==> src/rtl/muldiv_if.sv <==
// muldiv_if: request and result bundle between the execute stage and muldiv_unit.
interface muldiv_if #(parameter int WIDTH = 32);
    logic             flush;
    logic             in_valid;
    logic [2:0]       op;
    logic [WIDTH-1:0] srca;
    logic [WIDTH-1:0] srcb;
    logic [WIDTH-1:0] hi_in;
    logic [WIDTH-1:0] lo_in;
    logic             busy;
    logic             out_valid;
    logic [WIDTH-1:0] hi;
    logic [WIDTH-1:0] lo;
    modport master (output flush, in_valid, op, srca, srcb, hi_in, lo_in, input busy, out_valid, hi, lo);
    modport slave (input flush, in_valid, op, srca, srcb, hi_in, lo_in, output busy, out_valid, hi, lo);
endinterface

==> src/rtl/muldiv_unit.sv <==
// muldiv_unit: multi-cycle HI/LO multiply/divide with a 2-cycle multiplier and a restoring divider.
// Define MULDIV_MADD_EN to build multiply-accumulate; otherwise ops 1xx run as plain MULT/MULTU.
module muldiv_unit #(
    parameter int WIDTH = 32
) (
    input logic      clk,
    input logic      rst,
    muldiv_if.slave  bus
);
    localparam int W  = WIDTH;
    localparam int CW = $clog2(W) + 1;

    typedef enum logic [2:0] {IDLE, MUL, ACC, DIV, FIX, DONE} state_e;

    state_e         state_q, state_d, first_st;
    logic           busy_q, out_valid_q;
    logic [W-1:0]   a_q, b_q, rem_q, quo_q, den_q, hi_q, lo_q;
    logic           sgn_q, mac_q, negq_q, negr_q, dz_q;
    logic [CW-1:0]  cnt_q;
`ifdef MULDIV_MADD_EN
    logic           sub_q;
    logic [2*W-1:0] prod_q, acc_q;
`endif
    logic           accept, sgn, is_div, is_mac, a_neg, b_neg, dz;
    logic [W-1:0]   a_mag, b_mag;
    logic [2*W-1:0] prod;
    logic [W:0]     sh, diff;

    assign accept = bus.in_valid & ~busy_q & ~bus.flush;
    assign sgn    = ~bus.op[0];
    assign is_div = ~bus.op[2] & bus.op[1];
`ifdef MULDIV_MADD_EN
    assign is_mac = bus.op[2];
`else
    assign is_mac = 1'b0;
`endif
    assign a_neg    = sgn & bus.srca[W-1];
    assign b_neg    = sgn & bus.srcb[W-1];
    assign a_mag    = a_neg ? -bus.srca : bus.srca;
    assign b_mag    = b_neg ? -bus.srcb : bus.srcb;
    assign dz       = is_div & (bus.srcb == '0);
    assign first_st = dz ? FIX : is_div ? DIV : MUL;
    // Sign-extending to 2W and truncating gives the correct product for both signednesses.
    assign prod = {{W{sgn_q & a_q[W-1]}}, a_q} * {{W{sgn_q & b_q[W-1]}}, b_q};
    assign sh   = {rem_q, quo_q[W-1]};
    assign diff = sh - {1'b0, den_q};

    always_comb begin
        state_d = bus.flush ? IDLE :
                  accept ? first_st :
                  state_q == MUL ? (mac_q ? ACC : DONE) :
                  state_q == ACC ? DONE :
                  state_q == DIV ? (cnt_q == CW'(1) ? FIX : DIV) :
                  state_q == FIX ? DONE : IDLE;
    end

    always_ff @(posedge clk) begin
        if (rst) begin
            state_q     <= IDLE;
            busy_q      <= 1'b0;
            out_valid_q <= 1'b0;
            hi_q        <= '0;
            lo_q        <= '0;
            cnt_q       <= '0;
        end else begin
            state_q     <= state_d;
            busy_q      <= state_d inside {MUL, ACC, DIV, FIX};
            out_valid_q <= state_d == DONE;
            if (accept) begin
                a_q    <= bus.srca;
                b_q    <= bus.srcb;
                sgn_q  <= sgn;
                mac_q  <= is_mac;
                dz_q   <= dz;
                negq_q <= a_neg ^ b_neg;
                negr_q <= a_neg;
                rem_q  <= '0;
                quo_q  <= a_mag;
                den_q  <= b_mag;
                cnt_q  <= CW'(W);
`ifdef MULDIV_MADD_EN
                sub_q  <= bus.op[1];
                acc_q  <= {bus.hi_in, bus.lo_in};
`endif
            end else if (!bus.flush) begin
                case (state_q)
                    MUL: begin
`ifdef MULDIV_MADD_EN
                        if (mac_q) prod_q <= prod;
                        else {hi_q, lo_q} <= prod;
`else
                        {hi_q, lo_q} <= prod;
`endif
                    end
`ifdef MULDIV_MADD_EN
                    ACC: {hi_q, lo_q} <= sub_q ? acc_q - prod_q : acc_q + prod_q;
`endif
                    DIV: begin
                        rem_q <= diff[W] ? sh[W-1:0] : diff[W-1:0];
                        quo_q <= {quo_q[W-2:0], ~diff[W]};
                        cnt_q <= cnt_q - CW'(1);
                    end
                    FIX: begin
                        hi_q <= dz_q ? a_q : negr_q ? -rem_q : rem_q;
                        lo_q <= dz_q ? '1 : negq_q ? -quo_q : quo_q;
                    end
                    default: ;
                endcase
            end
        end
    end

    assign bus.busy      = busy_q;
    assign bus.out_valid = out_valid_q;
    assign bus.hi        = hi_q;
    assign bus.lo        = lo_q;
endmodule
==> src/flat_wrapper.sv <==
// flat-port wrapper written by rule: the top's interface ports become plain ports
module muldiv_unit_flat 
#(
    parameter int WIDTH = 32
)
  (clk, rst, bus_flush, bus_in_valid, bus_op, bus_srca, bus_srcb, bus_hi_in, bus_lo_in, bus_busy, bus_out_valid, bus_hi, bus_lo);
  muldiv_if #(.WIDTH(WIDTH)) bus_i ();
  input logic clk;
  input logic rst;
  input wire logic [$bits(bus_i.flush)-1:0] bus_flush;
  input wire logic [$bits(bus_i.in_valid)-1:0] bus_in_valid;
  input wire logic [$bits(bus_i.op)-1:0] bus_op;
  input wire logic [$bits(bus_i.srca)-1:0] bus_srca;
  input wire logic [$bits(bus_i.srcb)-1:0] bus_srcb;
  input wire logic [$bits(bus_i.hi_in)-1:0] bus_hi_in;
  input wire logic [$bits(bus_i.lo_in)-1:0] bus_lo_in;
  output wire logic [$bits(bus_i.busy)-1:0] bus_busy;
  output wire logic [$bits(bus_i.out_valid)-1:0] bus_out_valid;
  output wire logic [$bits(bus_i.hi)-1:0] bus_hi;
  output wire logic [$bits(bus_i.lo)-1:0] bus_lo;
  assign bus_i.flush = bus_flush;
  assign bus_i.in_valid = bus_in_valid;
  assign bus_i.op = bus_op;
  assign bus_i.srca = bus_srca;
  assign bus_i.srcb = bus_srcb;
  assign bus_i.hi_in = bus_hi_in;
  assign bus_i.lo_in = bus_lo_in;
  assign bus_busy = bus_i.busy;
  assign bus_out_valid = bus_i.out_valid;
  assign bus_hi = bus_i.hi;
  assign bus_lo = bus_i.lo;
  muldiv_unit #(.WIDTH(WIDTH)) u_core (.clk(clk), .rst(rst), .bus(bus_i));
endmodule
==> config.mk <==
export PLATFORM = ihp-sg13g2
export DESIGN_NAME = muldiv_unit_flat
export DESIGN_NICKNAME = d
export VERILOG_FILES = /design/src/rtl/muldiv_if.sv /design/src/rtl/muldiv_unit.sv /design/src/flat_wrapper.sv
export SDC_FILE = /design/constraint.sdc
export NUM_CORES = 2
export LEC_CHECK = 0
export BUFFER_PORTS_ARGS = -buffer_cell sg13g2_buf_2
export CELL_PAD_IN_SITES_DETAIL_PLACEMENT = 1
export CELL_PAD_IN_SITES_GLOBAL_PLACEMENT = 1
export CORE_MARGIN = 20
export CORE_UTILIZATION = 55
export CTS_BUF_LIST = sg13g2_buf_8
export DETAILED_ROUTE_END_ITERATION = 8
export PLACE_DENSITY = 0.89
export SYNTH_ARGS = -nofsm -noshare
export SYNTH_HDL_FRONTEND = slang
export SYNTH_SLANG_ARGS = --single-unit
==> constraint.sdc <==
create_clock -name clk -period 10.15 [get_ports clk]
set_input_delay 1.5225 -clock clk [delete_from_list [all_inputs] [get_ports clk]]
set_output_delay 1.5225 -clock clk [all_outputs]
set_load 0.01 [all_outputs]
# --- Yosys cells after proc, flatten, opt, wreduce, memory -nomap -nowiden ---
# Index checks and enable logic that the tools add are counted.
totals:
  elab_cells: 86
  regBits: 239
  inputBits: 135
  out_inout_bits: 66
classes:
  n_reduce_logical: 10
  muxes: 26
  n_addsub: 6
  bitwise_logic: 16
  n_eq_ne: 11
  n_mul: 1
op_table:
  columns: ["operator", "count"]
  rows:
  - ["$mux 32", 12]
  - ["$neg 32->32", 4]
  - ["$pmux 32 s2", 2]
  - ["$mul 33x33->64", 1]
  - ["$sub 33x32->33", 1]
  - ["$logic_not 32->1", 1]
  - ["$mux 3", 8]
  - ["$mux 6", 3]
  - ["$eq 3x2->1 const B", 4]
  - ["$eq 3x3->1 const B", 3]
  - ["$and 1x1->1", 8]
  - ["$not 1->1", 7]
  - ["$eq 3x1->1 const B", 2]
  - ["$eq 6x1->1 const B", 1]
  - ["$reduce_and 2->1", 3]
  - ["$reduce_and 3->1", 2]
  - ["$sub 6x1->6 const B", 1]
  - ["$reduce_bool 2->1", 2]
  - ["$reduce_bool 4->1", 1]
  - ["$mux 2", 1]
  - ["$ne 2x1->1 const B", 1]
  - ["$reduce_or 2->1", 1]
  - ["$xor 1x1->1", 1]

# --- Logic depth before layout (Yosys ltp) ---
logic_depth:
  ltp_word: 9
  depth_mapped: 51
  mapped_depth_nobuf: 34

# --- Worst setup path after synthesis ---
# Ideal clock, no wire load.
synth_path:
  path_type: "register to register"
  startpoint: "register u_core.b_q[10]"
  endpoint: "register u_core.hi_q[29], in the netlist u_core.bus.hi[29]"
  period_less_slack_ps: 5261
  t_required_ps: 10012
  setup_time_ps: 138
  setup_slack_ps: 4889
  path_buffers: 10
  t_arrival_ps: 5122
  stages_incl_launch_ff: 45
  path_cell_list: "dfrbpq_1 -> buf_8 -> buf_8 -> nand2_1 -> xnor2_1 -> xnor2_1 -> buf_2 -> xnor2_1 -> xnor2_1 -> buf_2 -> o21ai_1 -> buf_2 -> a221oi_1 -> nor4_2 -> xnor2_1 -> xnor2_1 -> xor2_1 -> xnor2_1 -> (+9 left out) -> o21ai_1 -> a221oi_1 -> buf_4 -> o21ai_1 -> buf_4 -> a21o_1 -> a21oi_2 -> o21ai_1 -> a221oi_1 -> nand3b_1 -> buf_4 -> a221oi_1 -> o21ai_1 -> buf_4 -> a221oi_1 -> nor4_2 -> xnor2_1 -> a221oi_1"
synth_via:
  elab_chain_len: 2
synth_rtl:
  columns: ["item", "line", "source"]
  rows:
  - ["start, declared", "muldiv_unit.sv:17", "logic [W-1:0] a_q, b_q, rem_q, quo_q, den_q, hi_q, lo_q;"]
  - ["start signal, assigned", "muldiv_unit.sv:71", "b_q <= bus.srcb;"]
  - ["$mul 33x33->64", "muldiv_unit.sv:44", "assign prod = {{W{sgn_q & a_q[W-1]}}, a_q} * {{W{sgn_q & b_q[W-1]}}, b_q};"]
  - ["$pmux 32 s2", "muldiv_unit.sv:86", "case (state_q)"]
  - ["end signal, assigned", "muldiv_unit.sv:92", "{hi_q, lo_q} <= prod;"]
  - ["end signal, assigned", "muldiv_unit.sv:104", "hi_q <= dz_q ? a_q : negr_q ? -rem_q : rem_q;"]
  - ["end, declared", "muldiv_unit.sv:17", null]
# Every way passes these cells.
# A chain may end at the register's enable or synchronous reset.

# --- Final worst setup path ---
layout_path:
  startpoint: "register u_core.a_q[6]"
  endpoint: "register u_core.hi_q[29], in the netlist u_core.bus.hi[29]"
layout_via:
  elab_chain_len: 2
layout_rtl:
  columns: ["item", "line", "source"]
  rows:
  - ["start, declared", "muldiv_unit.sv:17", null]
  - ["start signal, assigned", "muldiv_unit.sv:70", "a_q <= bus.srca;"]
  - ["$mul 33x33->64", "muldiv_unit.sv:44", null]
  - ["$pmux 32 s2", "muldiv_unit.sv:86", null]
# Every way passes these cells.

==> out/results.tsv <==
metric	value	unit
Worst Setup Start Kind	flop	
RSZ-0062 raised after global routing	no	
die height	523	µm
Core Area	230000	µm²
Final Hold Viols	0	
Final Util	53.3	%
status	complete, but fails checks	
hold depth	2	
final period utilization	79.6	%
sequential area share after synthesis	9.10	%
DP HPWL	296000	µm
share of cells above drive strength 1	1.75	%
Reg2Reg Setup Slack	2.07	ns
Layout area overhead	-4.44	%
total grt overflow	0	
DRC errors left	0	
max-slew violation count	0	
Filler cells	18500	
most common library cells after synthesis	1906 x nand2_1, 1867 x xnor2_1, 1142 x o21ai_1, 940 x buf_1, 762 x nor2_1	
GRT Total Usage	15.8	%
top cells by area, synth	xnor2_1 21%, nand2_1 11%, dfrbpq_1 9.1%, o21ai_1 8.1%, xor2_1 6.7%	
area of the multi-input gates	99900	µm²
most common cell in the synthesized netlist	nand2_1	
I/O pin count	201	
Site Rows	126	
vias in the first global route	71700	
post_cts resized	0	
Crit path largest cell delay	0.42	ns
Via density	6.87	
initial antenna violation count	4	
Tap Count	0	
setup repair bufs after CTS	0	
R2R depth	37	
Final setup violation count	0	
Synth Flop Type	dfrbpq_1	
register bit total from synthesis	238	
CP Capture Type	flop	
Syn Area/Cell	11.1	µm²
ANT nets after route	0	
vias	77100	
Yosys warnings	1	
Synth Instances	11500	
worst skew pair latency	0.31	ns
CTS Sinks	238	
Die Wd	523	µm
Nets	11400	
Synth top area share	21.2	%
failing checks	fanout limit	
GPL Wtd Cong	0.526	
minimum clock period	8.08	ns
f_max	124	MHz
WL final	348000	µm
count of different cell masters after synthesis	36	
CP max FO	8	
H-tree levels	3	
worst slew pin tran	0.776	ns
min-delay worst type	flop to flop	
CP arrival	8.23	ns
Num CTS Buffers	39	
Worst-path clk slew	0.04	ns
Clock Skew	0.0218	ns
Slew HR	69.1	%
max-fanout violation count	1	
Yosys top cell by area	xnor2_1	
DR iter-0 viols	5900	
TritonRoute pass-1 iters	5	
Avg WL per Cell	31.0	µm
area of the mapped netlist	128000	µm²
hold_buf cts	0	
Max Cap Viol	0	
CTS tree	built	
Die Area	273000	µm²
sequential cell area	11700	µm²
Initial Utilization	55.8	%
Max clock buf depth	3	
largest net degree at the start of global routing	9	
WP data required	10.30	ns
setup tns final	0	ns
Root Driver	buf_8	
Setup CP Type	flop to flop	
first-pass GRT wire length	522000	µm
port bufs	136	
cell mode on critical path	o21ai_1	
Slowest cell on crit path	o21ai_1	
## critical path: cells and delay by family, from the launching register on
kind                      cells  cell delay, ns
AOI/OAI and AO/OA            16            3.58
muxes                         1            0.24
DFF                           1            0.27
buffers and inverters         3            0.77
and+or+nand+nor              13            2.22
xor gates and xnor gates      4            0.83
## registers in the layout (all words and copies together) (netlist names)
signal,cells
u_core.a_q,32
u_core.b_q,31
u_core.bus.busy,1
u_core.bus.hi,32
u_core.bus.lo,32
u_core.bus.out_valid,1
u_core.cnt_q,6
u_core.den_q,32
u_core.dz_q,1
u_core.negq_q,1
u_core.negr_q,1
u_core.quo_q,32
u_core.rem_q,32
u_core.sgn_q,1
u_core.state_q,3
## layout by cell type (no fill, tap or decap), types with 5 or more instances in the layout
| cell | count |
|---|---|
| a22oi_1 | 262 |
| a21oi_1 | 686 |
| nand3_1 | 202 |
| or3_1 | 71 |
| mux2_1 | 88 |
| nor4_2 | 5 |
| nor4_1 | 44 |
| a21o_1 | 290 |
| buf_2 | 136 |
| and4_1 | 28 |
| buf_8 | 41 |
| nand4_1 | 206 |
| a21oi_2 | 5 |
| xnor2_1 | 1867 |
| nand2b_1 | 242 |
| or2_1 | 218 |
| tiehi | 238 |
| a221oi_1 | 167 |
| nor2b_1 | 165 |
| and2_1 | 304 |
| nor3_1 | 163 |
| nor2_1 | 762 |
| buf_1 | 743 |
| o21ai_1 | 1142 |
| and3_1 | 73 |
| nand2_2 | 5 |
| xor2_1 | 587 |
| inv_1 | 282 |
| or4_1 | 16 |
| nand3b_1 | 43 |
| nand2_1 | 1906 |
| dfrbpq_1 | 238 |
## per-stage QoR
step	cell area, µm²	hold slack (ns)	worst slack [ns]	cells
after floorplan	130000	0.262	4.89	11700
after global placement	121000	0.274	2.51	11200
after detailed placement	121000	0.279	2.10	11200
after CTS	122000	0.292	2.09	11200
after global routing	122000	0.314	1.35	11200
final	122000	0.294	2.07	11200
## cell type report
cell class	count	share of cell area, %
Clock buffer	41	0.790
Sequential cell	238	9.52
Tie cell	238	1.41
Clock inverter	2	0.00889
Antenna cell	3	0.0133
Timing Repair Buffer	879	5.41
Multi-Input combinational cell	9551	81.6
Inverter	280	1.24
## final timing paths
kind,from,end
worst min-delay path,u_core.den_q[16],u_core.den_q[16]
worst max-delay path,u_core.a_q[6],u_core.bus.hi[29]
worst min register to register,u_core.den_q[16],u_core.den_q[16]
worst max register to register,u_core.a_q[6],u_core.bus.hi[29]
## cells by family (layout without fill, tap and decap cells)
family          after synthesis  count (layout)  share of synthesized area (%)
other cells                   1             241                        0.00567
xor+xnor                   2454            2454                           27.8
mux                          88              88                           1.25
flops                       238             238                           9.10
simple gates               4457            4457                           28.9
buf+inv                    1704            1202                           12.9
compound gates             2552            2552                           20.0
## layer usage
layer / wire length, µm / track usage, % / vias up
Metal3: 136000 / 22.1 / 3938
Metal5: 526 / 0 / -
Metal4: 36200 / 2.22 / 59
Metal1: - / - / 36800
Metal2: 175000 / 40.7 / 36300
Power is left out: the tool's default activity adds up to more than one toggle a clock period on the data nets, which glitch-free logic cannot reach.
